$ cat config.mk
export PLATFORM = asap7
export DESIGN_NAME = apb_rmw_master
export DESIGN_NICKNAME = d
export VERILOG_FILES = /design/src/rtl/apb_pkg.sv /design/src/rtl/apb_wait_timer.sv /design/src/rtl/apb_rmw_master.sv
export SDC_FILE = /design/constraint.sdc
export NUM_CORES = 1
export LEC_CHECK = 0
export BUFFER_PORTS_ARGS = -buffer_cell BUFx2_ASAP7_75t_R
export CORE_UTILIZATION = 43
export CORNER = TC
export CTS_BUF_LIST = BUFx2_ASAP7_75t_R
export CTS_CLUSTER_DIAMETER = 15
export CTS_CLUSTER_SIZE = 14
export DETAILED_ROUTE_END_ITERATION = 8
export PLACE_DENSITY = 0.64
export SLEW_MARGIN = 15
export SYNTH_ARGS = -nofsm -noshare
export SYNTH_HDL_FRONTEND = slang
export SYNTH_SLANG_ARGS = --single-unit
$ cat constraint.sdc
# times in ps, capacitances in fF
create_clock -name pclk -period 360 [get_ports pclk]
set_input_delay 72 -clock pclk [delete_from_list [all_inputs] [get_ports pclk]]
set_output_delay 72 -clock pclk [all_outputs]
set_load 1 [all_outputs]
$ cat src/rtl/apb_pkg.sv
// Shared encodings for the APB read/write/read-modify-write master.
package apb_pkg;

    localparam logic [1:0] OP_NOP   = 2'b00;
    localparam logic [1:0] OP_READ  = 2'b01;
    localparam logic [1:0] OP_WRITE = 2'b11;
    localparam logic [1:0] OP_RMW   = 2'b10;

    typedef enum logic [1:0] {
        ST_IDLE,
        ST_SETUP,
        ST_ACCESS
    } state_t;

    // RMW progress: read phase first, then the write-back phase.
    typedef enum logic {
        PH_RD,
        PH_WR
    } phase_t;

endpackage

$ cat src/rtl/apb_wait_timer.sv
// ACCESS wait-state counter; only built when APB_TIMEOUT_EN is defined.
// expired fires on the wait cycle that brings the count to TIMEOUT_CYC.
module apb_wait_timer #(
    parameter int TIMEOUT_CYC = 16
) (
    input  logic pclk,
    input  logic preset_n,
    input  logic clr,
    input  logic inc,
    output logic expired
);

    localparam int CW = $clog2(TIMEOUT_CYC + 1);

    logic [CW-1:0] cnt;

    always_ff @(posedge pclk or negedge preset_n) begin
        if (!preset_n)
            cnt <= '0;
        else if (clr)
            cnt <= '0;
        else if (inc)
            cnt <= cnt + 1'b1;
    end

    assign expired = inc && (cnt == CW'(TIMEOUT_CYC - 1));

endmodule

$ cat src/rtl/apb_rmw_master.sv
// APB3 single-slave master: READ, WRITE and atomic READ-MODIFY-WRITE.
// Define APB_TIMEOUT_EN to abort ACCESS after TIMEOUT_CYC wait states.
module apb_rmw_master
    import apb_pkg::*;
#(
    parameter int ADDR_W      = 32,
    parameter int DATA_W      = 32,
    parameter int TIMEOUT_CYC = 16
) (
    input  logic              pclk,
    input  logic              preset_n,
    input  logic              cmd_valid,
    output logic              cmd_ready,
    input  logic [1:0]        cmd_op,
    input  logic [ADDR_W-1:0] cmd_addr,
    input  logic [DATA_W-1:0] cmd_wdata,
    output logic              rsp_valid,
    output logic [DATA_W-1:0] rsp_rdata,
    output logic              rsp_err,
    output logic              psel,
    output logic              penable,
    output logic [ADDR_W-1:0] paddr,
    output logic              pwrite,
    output logic [DATA_W-1:0] pwdata,
    input  logic              pready,
    input  logic [DATA_W-1:0] prdata,
    input  logic              pslverr
);

    if (TIMEOUT_CYC < 1) begin : g_bad_cfg
        $error("apb_rmw_master: TIMEOUT_CYC must be >= 1");
    end

    state_t            state;
    phase_t            phase;
    logic [1:0]        op_q;
    logic [DATA_W-1:0] addend_q;
    logic [DATA_W-1:0] orig_q;
    logic              tmo;
    logic              rmw_rd;
    logic              done;

`ifdef APB_TIMEOUT_EN
    apb_wait_timer #(.TIMEOUT_CYC(TIMEOUT_CYC)) u_timer (
        .pclk     (pclk),
        .preset_n (preset_n),
        .clr      (state == ST_SETUP),
        .inc      ((state == ST_ACCESS) && !pready),
        .expired  (tmo)
    );
`else
    assign tmo = 1'b0;
`endif

    assign cmd_ready = (state == ST_IDLE);
    assign rmw_rd    = (op_q == OP_RMW) && (phase == PH_RD);
    // Every ACCESS exit ends the command except a clean RMW read phase.
    assign done      = (state == ST_ACCESS) && (pready ? !(rmw_rd && !pslverr) : tmo);

    always_ff @(posedge pclk or negedge preset_n) begin
        if (!preset_n) begin
            state     <= ST_IDLE;
            phase     <= PH_RD;
            op_q      <= OP_NOP;
            addend_q  <= '0;
            orig_q    <= '0;
            psel      <= 1'b0;
            penable   <= 1'b0;
            pwrite    <= 1'b0;
            paddr     <= '0;
            pwdata    <= '0;
            rsp_valid <= 1'b0;
            rsp_err   <= 1'b0;
            rsp_rdata <= '0;
        end else begin
            rsp_valid <= 1'b0;
            case (state)
                ST_IDLE: begin
                    if (cmd_valid && cmd_op != OP_NOP) begin
                        op_q     <= cmd_op;
                        addend_q <= cmd_wdata;
                        phase    <= PH_RD;
                        state    <= ST_SETUP;
                        psel     <= 1'b1;
                        paddr    <= cmd_addr;
                        pwrite   <= (cmd_op == OP_WRITE);
                        pwdata   <= (cmd_op == OP_WRITE) ? cmd_wdata : '0;
                    end
                end
                ST_SETUP: begin
                    state   <= ST_ACCESS;
                    penable <= 1'b1;
                end
                ST_ACCESS: begin
                    if (done) begin
                        state     <= ST_IDLE;
                        psel      <= 1'b0;
                        penable   <= 1'b0;
                        pwrite    <= 1'b0;
                        paddr     <= '0;
                        pwdata    <= '0;
                        rsp_valid <= 1'b1;
                        rsp_err   <= !pready || pslverr;
                        if (!pready)
                            rsp_rdata <= (op_q == OP_RMW && phase == PH_WR) ? orig_q : '0;
                        else if (op_q == OP_READ || rmw_rd)
                            rsp_rdata <= prdata;
                        else if (op_q == OP_RMW)
                            rsp_rdata <= orig_q;
                        else
                            rsp_rdata <= '0;
                    end else if (pready) begin
                        // Back-to-back write phase: psel held, penable drops for SETUP.
                        orig_q  <= prdata;
                        pwdata  <= prdata + addend_q;
                        pwrite  <= 1'b1;
                        penable <= 1'b0;
                        phase   <= PH_WR;
                        state   <= ST_SETUP;
                    end
                end
                default: state <= ST_IDLE;
            endcase
        end
    end

endmodule

Word level (Yosys, flattened, before mapping)
Index checks and enable logic that the tools add are counted.
{ "op_classes": {"bitwise": 2, "add_sub_neg": 1, "eq_ne": 10, "reduce_logical": 22, "muxes": 32} }
{ "ops": {"columns": ["op", "n"], "rows": [
  ["32-bit two-way mux", 10],
  ["32-bit case mux with 2 select lines", 2],
  ["32-bit adder", 1],
  ["1-bit two-way mux", 12],
  ["3-bit AND reduction", 3],
  ["1-bit case mux with 2 select lines", 4],
  ["2-bit AND reduction", 4],
  ["2-bit equality test, second input constant", 3],
  ["2-bit two-way mux", 3],
  ["2-bit != test, second input constant", 3],
  ["2-bit case mux with 3 select lines", 1],
  ["2-bit nonzero test", 3],
  ["1-bit logical AND", 5],
  ["2-bit by 1-bit equality test with 1-bit output, second input constant", 2],
  ["4-bit AND reduction", 1],
  ["1-bit zero test", 3],
  ["3-bit != test, second input constant", 1],
  ["2-bit zero test", 1],
  ["1-bit logical OR", 2],
  ["2-bit by 1-bit != test with 1-bit output, second input constant", 1],
  ["1-bit inverter", 2]
]} }
{ "totals": {"in_bits": 103, "ff_bits": 170, "word_cells": 80} }

Logic depth before layout (Yosys ltp)
Gate-level depths: netlist of run 1.
{ "depth": {"word_depth": 8, "mapped_depth": 11} }

Least setup slack after synthesis of run 1
No wires, ideal clock.
{ "synth_timing": {"kind": "input port to flip-flop", "start": "in prdata[0]", "end": "reg pwdata[26]", "setup_slack_ps": -4.1, "stages": 11, "t_required_ps": 338.7, "n_path_buf": 0, "arrival_time_ps": 342.8, "cell_sequence": "INVx1 -> NOR2x1 -> FAx1 -> MAJx2 -> AOI21x1 -> OA21x2 -> AO21x1 -> AO21x2 -> AO21x1 -> XOR2x2 -> AO221x1"} }
{ "synth_via": {"elab_chain_cells": 4} }
{ "synth_lines": {"columns": ["item", "line_no", "rtl"], "rows": [
  ["start: declaration", "apb_rmw_master.sv:26", "input logic [DATA_W-1:0] prdata,"],
  ["32-bit adder", "apb_rmw_master.sv:115", "pwdata <= prdata + addend_q;"],
  ["32-bit two-way mux", "apb_rmw_master.sv:112", "end else if (pready) begin"],
  ["32-bit two-way mux", "apb_rmw_master.sv:95", "if (done) begin"],
  ["32-bit case mux with 2 select lines", "apb_rmw_master.sv:77", "case (state)"],
  ["end signal: assignment", "apb_rmw_master.sv:87", "pwdata <= (cmd_op == OP_WRITE) ? cmd_wdata : '0;"],
  ["end signal: assignment", "apb_rmw_master.sv:115", null],
  ["end: declaration", "apb_rmw_master.sv:24", "output logic [DATA_W-1:0] pwdata,"]
]} }
Every way passes these cells. The select of a mux whose other input is x is not followed.
A chain may end at the register's enable or synchronous reset.

Final worst setup path of run 1
{ "layout_timing": {"start": "reg addend_q[0]", "end": "reg pwdata[22]"} }
{ "layout_via": {"elab_chain_cells": 4} }
{ "layout_lines": {"columns": ["item", "line_no", "rtl"], "rows": [
  ["start: declaration", "apb_rmw_master.sv:37", "logic [DATA_W-1:0] addend_q;"],
  ["start signal: assignment", "apb_rmw_master.sv:81", "addend_q <= cmd_wdata;"],
  ["32-bit adder", "apb_rmw_master.sv:115", null],
  ["32-bit two-way mux", "apb_rmw_master.sv:112", null],
  ["32-bit two-way mux", "apb_rmw_master.sv:95", null],
  ["32-bit case mux with 2 select lines", "apb_rmw_master.sv:77", null]
]} }
Every way passes these cells. The select of a mux whose other input is x is not followed.

==> results by group, run 1 <==
Routing
  – DR WL/cell: around 2.2 um
  – Iteration-0 DRC count of the detailed router: roughly 320
  – ANT nets after route: 0
  – Final WL: roughly 3700 um
  – DRC errors left: 0
  – 1st-pass router iterations: 4
  – Via count: around 12,000
  – Via-to-Cell Ratio: 6.91

Setup path
  – Critical path launch point type: register
  – Worst setup EP type: register
  – Crit path required time: 436 ps
  – Crit Path Class: reg2reg
  – Arrival time of the worst setup path: about 440 ps
  – CP Max Fanout: 3

Status
  – Failing checks: setup timing
  – Outcome: finished with violations

Timing
  – Final setup fails: 7
  – RSZ-0062 raised after global routing: yes
  – Slew Limit Fails: 0
  – Final Critical Period: 365 ps
  – Fin crit share: 1.01
  – Worst Max-Slew Pin Slew: just over 200 ps
  – Final Hold Vio Count: 0
  – Highest clock rate: approximately 2700 MHz
  – Skew final: approximately 13 ps
  – Slew headroom: 0.365
  – Setup slack after layout: -5.36 ps

Final layout
  – Share of cells above drive strength 1: 0.430
  – # diodes: 0
  – # fillers: 1,782
  – Layout Nets: 1,689
  – Area Overhead vs Synth: 30.5%
  – Finished Layout Cells: 1,732

Power and ir drop
  – Peak VDD IR: around 3.8 mV
  – Leakage: 129 nW
  – Total power: about 3.3 mW
  – Power per cell area: 17,500 nW/um2

Logic synthesis
  – Syn Inst Count: approximately 1,000
  – Syn Area/Cell: ~0.14 um2
  – Ys flop type: DFFASRHQNx1
  – Post-synth cell types: 40
  – Synth area leaders: DFFASRHQNx1, AO21x1, AO221x1
  – Count leader, synth: INVx1
  – Synth Register Bits: 170
  – Most instantiated cells after synthesis: INVx1, DFFASRHQNx1, AO21x1, AND3x1, OA21x2
  – Area leader, netlist: DFFASRHQNx1
  – Mapped cell area: 144 um2
  – Top-area cell type share of the netlist area: 0.448
  – Sequential-to-total area share from yosys stat: 0.448
  – Ys async rst share: 1.00
  – Warnings, synthesis: 1

Clock network
  – H-tree levels: 4
  – CTS buffer count: 17
  – Clock latency on the worst-skew pair: about 96 ps
  – Clk sinks: 170
  – Clock Pin Slew Worst Setup and Hold Paths: 56 ps
  – Buffer depth of the longest clock path: 2
  – CTS tree: done
  – CTS Root Cell: BUFx2

Global routing
  – Vias in the first global route: approximately 11,000
  – GR Util All Layers: 0.110
  – GRT Residual Overflow: 0
  – Largest net degree at the start of global routing: 66
  – First-pass GRT wire length: between 5000 and 6000 um

Die
  – Die width: about 20 um
  – FP Rows: 67
  – I/O pin cnt: a little over 200
  – Core area: 330 um2
  – Die area: ~410 um2
  – Die Height: roughly 20 um
  – Starting density of the core: 0.436

Min path
  – Tightest Hold Check Type: in2reg

Placement
  – Dpl cells: around 1,600
  – Final HPWL DP: 2650 um
  – Routability cong.: 0.580
  – PortBufs: between 200 and 250

Run
  – Max Cap Viol: 0
state kept, by name, indices dropped and copies added (netlist names), 2 cells and up:
signal     flops
orig_q        32
paddr         32
pwdata        32
addend_q      32
rsp_rdata     32
op_q           2
state          2
layer usage:
| metal | up-vias | part of all wire | wire length (um) | GRT usage |
|---|---|---|---|---|
| M1 | 4421 | - | - | - |
| M2 | 6610 | 0.38 | 1410 | 0.258 |
| M3 | 796 | 0.48 | 1800 | 0.219 |
| M4 | 135 | 0.10 | 390 | 0.0274 |
| M5 | 0 | 0.039 | 147 | 0.0329 |
| M6 | 0 | 0 | 0 | 0 |
| M7 | - | 0 | 0 | 0 |
path summary, 6_finish.rpt:
kind	start	endpoint	slack, ps	cells past startpoint
min	prdata[14]	orig_q[14]$_DFFE_PN0P_	12	3
max reg2reg	addend_q[0]$_DFFE_PN0P_	pwdata[22]$_DFFE_PN0P_	-5	10
max	addend_q[0]$_DFFE_PN0P_	pwdata[22]$_DFFE_PN0P_	-5	10
min reg2reg	penable$_DFFE_PN0P_	penable$_DFFE_PN0P_	61	1
min in group asynchronous	preset_n	rsp_rdata[15]$_DFFE_PN0P_	26	4
max in group asynchronous	preset_n	paddr[31]$_DFFE_PN0P_	211	5
power breakdown:
group / leakage (nW) / total, mW / internal [mW] / switching [mW]
registers: 28.8 / 1.05 / 0.916 / 0.130
logic: 96.9 / 1.92 / 1.02 / 0.899
clock network: 3.25 / 0.315 / 0.0777 / 0.237
cell usage in the layout (no fill, tap or decap), types with 4 or more instances in the layout:
cell type      n
BUFx2        339
INVx1        176
DFFASRHQNx1  170
TIEHIx1      170
AO21x1       132
BUFx3         91
AND3x1        88
OA21x2        70
AO221x1       66
AND2x2        52
NOR2x1        42
XNOR2x2       36
OA211x2       19
MAJx2         17
XOR2x2        14
OR3x1         13
NAND2x1        9
XNOR2x1        9
AOI21x1        7
OR2x2          7
BUFx6f         6
INVx2          5
AOI211x1       5
AO32x1         4
OAI21x1        4
INVx6          4
stage by stage:
stage                     setup slack (ps)  instance area (um2)  hold slack, ps  setup TNS (ps)  utilization
after floorplan                      -2.76                  151            50.8           -4.62            -
after global placement               -28.0                  174            60.3            -305        0.526
after detailed placement             -32.3                  174            62.9            -350        0.526
after CTS                            -4.97                  184          0.0182           -15.0        0.556
after global routing                 -16.5                  188         0.00117            -156        0.568
final                                -5.36                  188            11.5           -18.1        0.568
critical path, cell delays in order, from the launching register on:
cell         delay (ps)
DFFASRHQNx1          81
NOR2x2               16
FAx1                 31
MAJx2                32
AOI21x1              11
OA21x2               30
AO21x1               28
AO21x2               31
AO21x1               25
XOR2x2               33
AO221x1              24
cell families after synthesis:
logic type | after synthesis | share of synthesized area
AO/OA/AOI/OAI | 318 | 0.241
XOR/XNOR | 60 | 0.0679
adder cells (fa/ha/maj) | 18 | 0.0169
buffers and inverters | 235 | 0.0829
flip-flops | 170 | 0.448
other | 1 | 0.000304
AND/OR/NAND/NOR | 229 | 0.143
final cells by class:
| cell class | count | area, um2 | share of cell area |
|---|---|---|---|
| repair buffers | 420 | 32.4 | 0.173 |
| multi-input cells | 625 | 67.8 | 0.361 |
| flip-flops and latches | 170 | 64.4 | 0.343 |
| tie cells | 170 | 7.44 | 0.0396 |
| inverters | 181 | 8.00 | 0.0426 |
| clock buffers | 17 | 1.24 | 0.00660 |
| clock inverters | 15 | 2.41 | 0.0128 |
| well taps | 134 | 3.91 | 0.0208 |
what timing repair did:
item,in CTS,in global routing
resized for setup,4,4
setup buffers,10,6
pin swaps,19,12
hold buffers,74,45
endpoints found under the setup margin,17,20
hold endpoints to repair,94,47
Note: power is estimated with default switching activity, not from simulation.
==> run 2: changes to the inputs <==
--- a/config.mk
+++ b/config.mk
@@ -5,6 +5,7 @@
 export SDC_FILE = /design/constraint.sdc
 export NUM_CORES = 1
 export LEC_CHECK = 0
+export ABC_AREA = 1
 export BUFFER_PORTS_ARGS = -buffer_cell BUFx2_ASAP7_75t_R
 export CORE_UTILIZATION = 43
 export CORNER = TC
@@ -12,7 +13,7 @@
 export CTS_CLUSTER_DIAMETER = 15
 export CTS_CLUSTER_SIZE = 14
 export DETAILED_ROUTE_END_ITERATION = 8
-export PLACE_DENSITY = 0.64
+export PLACE_DENSITY = 0.78
 export SLEW_MARGIN = 15
 export SYNTH_ARGS = -nofsm -noshare
 export SYNTH_HDL_FRONTEND = slang
==> run 2 against run 1 <==
Compared with the run above:
- the flow now finishes without violations
- non-clock buffer count decreased by 30
- worst setup slack improved by 12 ps
- count of clock-buffer cells in the layout stayed put
- register-to-register slack improved by 12 ps
- combinational power rose by 3%
- critical path depth up 2
- sequential share of layout area is 3.0 points lower
- sequential cell count is the same
- synthesized cell count is 24% higher
- core utilization decreased by 2.8 points
==> results by group, run 2 <==
Status
  – Outcome: finished, final reports clean

Global routing
  – Grt peak-use layer: M2
  – First-pass GRT wire length: between 6000 and 7000 um
  – GR M2 Demand/Resource: 0.247
  – Grt M4 use: 0.0275
  – GRT Residual Overflow: 0
  – Vias in the first global route: roughly 12,000
  – GR Util All Layers: 0.104
  – M3 Use GR: 0.203
  – Largest net degree at the start of global routing: 65

Die
  – Core area: 380 um2
  – Die area: roughly 470 um2
  – FP Rows: 72
  – Die Height: approximately 22 um
  – Starting density of the core: 0.435
  – I/O pin cnt: ~210
  – Die width: about 22 um

Logic synthesis
  – Synth area leaders: DFFASRHQNx1, AOI21x1, NOR2x1
  – Synth Register Bits: between 150 and 200
  – Post-synth cell types: 36
  – Syn Area/Cell: 0.130 um2
  – Sequential-to-total area share from yosys stat: 0.390
  – Ys async rst share: 1.00
  – Mapped cell area: 165 um2
  – Top-area cell type share of the netlist area: 0.390
  – Count leader, synth: INVx1
  – Area leader, netlist: DFFASRHQNx1
  – Ys flop type: DFFASRHQNx1
  – Warnings, synthesis: 1
  – Most instantiated cells after synthesis: INVx1, DFFASRHQNx1, NOR2x1, AO21x1, AOI21x1
  – Syn Inst Count: roughly 1,300

Setup path
  – Cell with the most instances on the worst path: NAND2x1
  – Arrival time of the worst setup path: ~430 ps
  – Worst setup EP type: register
  – Buffers & Inverters on Critical Path: 3
  – Worst R2R End: pwdata[30]$_DFFE_PN0P_
  – Max incr delay on CP: ~88 ps
  – Critical path launch point type: register
  – Reg-to-Reg Start: addend_q[4]$_DFFE_PN0P_
  – Critical Path Slowest Stage Cell: DFFASRHQNx1
  – CP top delay family: compound AO/OA/AOI/OAI gates
  – Crit path required time: 435 ps
  – Crit Path Class: reg2reg
  – Cell Chain, Critical Path: INVx1, NAND2x1, AOI21x1, INVx1, NAND2x1, OAI21x1, OAI21x1, BUFx3, NAND2x1, NAND3x1, NAND2x1, OAI21x1
  – Internal reg-to-reg setup slack: approximately 6.3 ps
  – Reg2reg path depth: 12
  – CP Max Fanout: 5

Routing
  – Via-to-Cell Ratio: 6.71
  – DRC errors left: 0
  – Via count: around 13,000
  – Final WL: between 4000 and 5000 um
  – 1st-pass router iterations: 4
  – Iteration-0 DRC count of the detailed router: 250
  – DR WL/cell: approximately 2.1 um
  – ANT nets after route: 0

Power and ir drop
  – Leakage: approximately 140 nW
  – Seq pwr share: 0.309
  – Power per cell area: roughly 16,000 nW/um2
  – Peak VDD IR: ~4.2 mV
  – Switching Fraction: 0.472
  – Sw power: 1.59 mW
  – Internal Power: approximately 1.8 mW
  – Combinational fraction of design power: 0.589
  – Clock power frac: 0.102

Clock network
  – Clk sinks: between 150 and 200
  – Buffer depth of the longest clock path: 2
  – CTS Root Cell: BUFx2
  – Clock Pin Slew Worst Setup and Hold Paths: 59 ps
  – CTS buffer count: 17
  – H-tree levels: 4
  – Clock latency on the worst-skew pair: between 90 and 100 ps
  – CTS tree: done

Timing
  – Setup TNS Final: 0 ps
  – Skew final: 11.9 ps
  – RSZ-0062 raised after global routing: yes
  – Fin crit share: 0.983
  – Slew Limit Fails: 0
  – Final Critical Period: around 350 ps
  – Final Hold Vio Count: 0
  – Final setup fails: 0
  – Worst Max-Slew Pin Slew: 192 ps
  – Slew headroom: 0.401
  – Highest clock rate: about 2800 MHz

Final layout
  – # fillers: 1,873
  – Area Overhead vs Synth: 24.1%
  – Commonest non-fill, non-tap cells in the layout: BUFx2, INVx1, DFFASRHQNx1, TIEHIx1, NOR2x1
  – Share of cells above drive strength 1: 0.306
  – Commonest non-fill, non-tap cell in the layout: BUFx2
  – Layout Nets: roughly 1,900
  – # diodes: 0
  – Finished Layout Cells: 1,946

Placement
  – Dpl cells: between 1,500 and 2,000
  – PortBufs: around 200
  – Routability cong.: around 0.61
  – Final HPWL DP: slightly above 3000 um

Min path
  – Tightest Hold Check Type: in2async

Run
  – Max Cap Viol: 0
run 2: cell count changes in the layout (fill, tap and decap cells not counted), moves of 35 or more:
cell	delta
OA21x2	-63
BUFx3	-65
OAI21x1	+64
NAND2x1	+88
INVx1	+64
NOR2x1	+98
AOI21x1	+98
AND3x1	-48
BUFx2	+35
AO221x1	-61
run 2: how the worst max path moves through the flow:
stage                             endpoint  depth (start not counted)                     from  slack (ps)
CTS                  pwdata[7]$_DFFE_PN0P_                          6     state[1]$_DFFE_PN0P_           7
detailed placement  pwdata[30]$_DFFE_PN0P_                         13                prdata[0]         0.2
global route        pwdata[30]$_DFFE_PN0P_                         11  addend_q[1]$_DFFE_PN0P_          -1
finish              pwdata[30]$_DFFE_PN0P_                         12  addend_q[4]$_DFFE_PN0P_           6
floorplan           pwdata[30]$_DFFE_PN0P_                         10  addend_q[1]$_DFFE_PN0P_          35
global placement    pwdata[30]$_DFFE_PN0P_                         13                prdata[0]           3
run 2: metrics by stage:
stage	setup WS [ps]	hold WS (ps)	area (um2)	utilization	total power, mW
2_1_floorplan	34.7	50.8	173	-	2.62
3_3_place_gp	2.86	57.0	189	0.498	2.97
3_5_place_dp	0.208	58.0	189	0.498	2.99
4_1_cts	6.72	0.165	200	0.526	3.34
5_1_grt	-1.40	0.0250	205	0.540	3.49
6_report	6.26	8.33	205	0.540	3.36
run 2: worst min-delay path: cells and delay by family:
family                 cells  cell delay, ps
buffers and inverters      3              64
run 2: power by group through the flow:
stage	Clock [mW]	Sequential (mW)	Combinational [mW]
finish	0.344	1.04	1.98
CTS	0.348	1.04	1.95
global placement	0	1.05	1.91
global route	0.367	1.05	2.07
detailed placement	0	1.06	1.93
floorplan	0	1.03	1.59
run 2: routing by layer:
metal,up-vias,wire (um)
M7,-,0
M6,0,0
M5,0,151
M4,134,554
M3,937,1970
M2,7069,1410
M1,4925,-
run 2: what timing repair did:
action,4_1_cts,5_1_grt
setup buffers,0,2
resized for setup,0,1
setup endpoints to repair,0,2
endpoints found under the hold margin,147,82
hold buffers,83,71
run 2: cell families after synthesis:
| group | after synthesis | synth area share |
|---|---|---|
| xor gates and xnor gates | 51 | 0.0501 |
| other | 1 | 0.000264 |
| and+or+nand+nor | 353 | 0.201 |
| buffers and inverters | 315 | 0.102 |
| AOI/OAI and AO/OA | 384 | 0.256 |
| DFF | 170 | 0.390 |
| adders and majority gates | 1 | 0.00123 |
run 2: cell type report:
type / count / area, um2 / area share
multi-input cells: 789 / 84.1 / 0.409
flip-flops and latches: 170 / 64.4 / 0.314
repair buffers: 390 / 29.3 / 0.143
inverters: 251 / 11.2 / 0.0544
tie cells: 170 / 7.44 / 0.0362
well taps: 144 / 4.20 / 0.0204
clock inverters: 15 / 3.53 / 0.0172
clock buffers: 17 / 1.24 / 0.00603
==> run 3: changes to the inputs <==
--- a/config.mk
+++ b/config.mk
@@ -5,7 +5,6 @@
 export SDC_FILE = /design/constraint.sdc
 export NUM_CORES = 1
 export LEC_CHECK = 0
-export ABC_AREA = 1
 export BUFFER_PORTS_ARGS = -buffer_cell BUFx2_ASAP7_75t_R
 export CORE_UTILIZATION = 43
 export CORNER = TC
@@ -13,7 +12,7 @@
 export CTS_CLUSTER_DIAMETER = 15
 export CTS_CLUSTER_SIZE = 14
 export DETAILED_ROUTE_END_ITERATION = 8
-export PLACE_DENSITY = 0.78
+export PLACE_DENSITY = 0.79
 export SLEW_MARGIN = 15
 export SYNTH_ARGS = -nofsm -noshare
 export SYNTH_HDL_FRONTEND = slang
==> run 3 against run 2 <==
Compared with the run above:
- core utilization increased by 1.8 points
- the run now ends with setup timing unresolved
- cell count decreased by 13%
- count of clock-buffer cells in the layout increased by 1
- final area decreased by 10%
- sequential cell count unchanged
- via count decreased by 8.7%
- largest cell class unchanged
- largest power group unchanged
- worst setup slack got worse by 17 ps
- wire length decreased by 9.8%
- maximum frequency decreased by 4.5%
- die area decreased by 12%
==> results by group, run 3 (same netlist as run 1, synthesis figures left out) <==
Timing
  – Fin crit share: 1.03
  – Worst Max-Slew Pin Slew: between 200 and 250 ps
  – Setup slack after layout: -10.5 ps
  – Slew Limit Fails: 0
  – RSZ-0062 raised after global routing: yes
  – Setup TNS Final: -11.2 ps
  – Highest clock rate: 2700 MHz
  – Slew headroom: 0.301
  – Final Critical Period: roughly 370 ps
  – Final setup fails: 2
  – Final Hold Vio Count: 0
  – Skew final: just over 9 ps

Setup path
  – Internal reg-to-reg setup slack: -10 ps
  – Reg-to-Reg Start: addend_q[14]$_DFFE_PN0P_
  – Critical Path Slowest Stage Cell: DFFASRHQNx1
  – Critical path launch point type: register
  – Buffers & Inverters on Critical Path: 1
  – WP depth: 9
  – Cell with the most instances on the worst path: AO221x1
  – CP top delay family: compound AO/OA/AOI/OAI gates
  – Reg2reg path depth: 9
  – Arrival time of the worst setup path: 444 ps
  – Cell Chain, Critical Path: INVx2, OA211x2, OR2x2, OR5x1, AO211x2, AND3x4, AO221x1, XOR2x2, AO221x1
  – Crit Path Class: reg2reg
  – CP Max Fanout: 5
  – Crit path required time: roughly 430 ps
  – Worst setup EP type: register
  – Worst R2R End: pwdata[28]$_DFFE_PN0P_
  – Max incr delay on CP: between 70 and 80 ps
  – Worst setup endpoint: pwdata[28]$_DFFE_PN0P_
  – Critical path origin: addend_q[14]$_DFFE_PN0P_

Clock network
  – Clock latency on the worst-skew pair: about 90 ps
  – Clk sinks: 170
  – CTS tree: done
  – Clock Pin Slew Worst Setup and Hold Paths: around 50 ps
  – CTS buffer count: 17
  – H-tree levels: 4
  – Buffer depth of the longest clock path: 2
  – CTS Root Cell: BUFx2

Global routing
  – Vias in the first global route: around 11,000
  – GRT Residual Overflow: 0
  – GR Util All Layers: 0.107
  – Largest net degree at the start of global routing: 65
  – First-pass GRT wire length: between 5000 and 6000 um

Die
  – Core area: between 300 and 400 um2
  – Die width: roughly 20 um
  – Starting density of the core: 0.436
  – FP Rows: 67
  – Die area: 412 um2
  – I/O pin cnt: roughly 210
  – Die Height: 20.3 um

Final layout
  – Area Overhead vs Synth: 28.1%
  – Commonest non-fill, non-tap cell in the layout: BUFx2
  – Post-route cell area: 184 um2
  – Fin util: 0.558
  – # diodes: 0
  – Commonest non-fill, non-tap cells in the layout: BUFx2, INVx1, DFFASRHQNx1, TIEHIx1, AO21x1
  – Share of cells above drive strength 1: 0.413
  – Layout Nets: ~1,600

Power and ir drop
  – Combinational fraction of design power: 0.589
  – Leakage: 126 nW
  – Clock power frac: 0.091
  – Internal Power: ~2.0 mW
  – Total power: approximately 3.3 mW
  – Peak VDD IR: between 4 and 5 mV
  – Seq pwr share: 0.319
  – Sw power: roughly 1.3 mW
  – Switching Fraction: 0.384
  – Power per cell area: between 15,000 and 20,000 nW/um2

Status
  – Outcome: finished with violations
  – Failing checks: setup timing

Run
  – Max Cap Viol: 0

Routing
  – ANT nets after route: 0
  – Iteration-0 DRC count of the detailed router: between 300 and 400
  – Via-to-Cell Ratio: slightly above 7
  – Via count: roughly 12,000
  – Final WL: ~3700 um
  – DRC errors left: 0
  – DR WL/cell: ~2.2 um
  – 1st-pass router iterations: 4

Placement
  – Routability cong.: 0.605
  – Placed Area: around 170 um2
  – PortBufs: roughly 200
  – Final HPWL DP: around 2700 um
  – Dpl ws: -28.8 ps

Min path
  – Tightest Hold Check Type: in2reg
## run 3: layout make-up
class                      count  area (um2)
sequential                   170        64.4
clock buffer                  18        1.31
inverter                     181        8.00
tie                          170        7.44
tap                          134        3.91
multi-input combinational    625        67.9
fill                        1696         146
clock inverter                14        2.03
timing repair buffer         374        29.2
## run 3: power groups by stage
stage	registers (mW)	logic, mW	clock network (mW)
finish	1.04	1.93	0.299
global route	1.06	2.02	0.317
CTS	1.05	1.87	0.302
detailed placement	1.07	1.84	0
global placement	1.06	1.83	0
floorplan	1.06	1.39	0
## run 3: worst min path at each step
stage	start	to	slack, ps	depth (start not counted)
CTS	cmd_addr[31]	paddr[31]$_DFFE_PN0P_	0.008	3
finish	cmd_wdata[11]	addend_q[11]$_DFFE_PN0P_	9	3
global placement	penable$_DFFE_PN0P_	penable$_DFFE_PN0P_	60	1
global route	cmd_wdata[11]	addend_q[11]$_DFFE_PN0P_	-0.1	3
detailed placement	penable$_DFFE_PN0P_	penable$_DFFE_PN0P_	62	1
floorplan	preset_n	addend_q[0]$_DFFE_PN0P_	51	0
## run 3: through the flow
stage               hold WS, ps  cells
floorplan                  50.8   1200
global placement           60.5   1562
global route             -0.127   1686
finish                     9.12   1686
CTS                     0.00769   1648
detailed placement         61.6   1562
## run 3: layer usage
| layer | wire [um] | track usage | part of all wire | up-vias |
|---|---|---|---|---|
| M7 | 0 | 0 | 0 | - |
| M6 | 0 | 0 | 0 | 0 |
| M5 | 130 | 0.0260 | 0.035 | 0 |
| M4 | 503 | 0.0366 | 0.14 | 129 |
| M3 | 1770 | 0.214 | 0.48 | 986 |
| M2 | 1280 | 0.247 | 0.35 | 6484 |
| M1 | - | - | - | 4333 |
## run 3: worst register-to-register path, stage by stage (launching register included)
cell and delay (ps):
DFFASRHQNx1 80, INVx2 13, OA211x2 37, OR2x2 30, OR5x1 50, AO211x2 29
AND3x4 25, AO221x1 33, XOR2x2 33, AO221x1 24
## run 3: repair_timing
| action | CTS | global route |
|---|---|---|
| pin swaps | 5 | 36 |
| hold buffers | 52 | 24 |
| endpoints found under the setup margin | 10 | 21 |
| endpoints found under the hold margin | 97 | 29 |
| resized for setup | 2 | 6 |
| setup buffers | 2 | 14 |
| gates cloned | 0 | 0 |
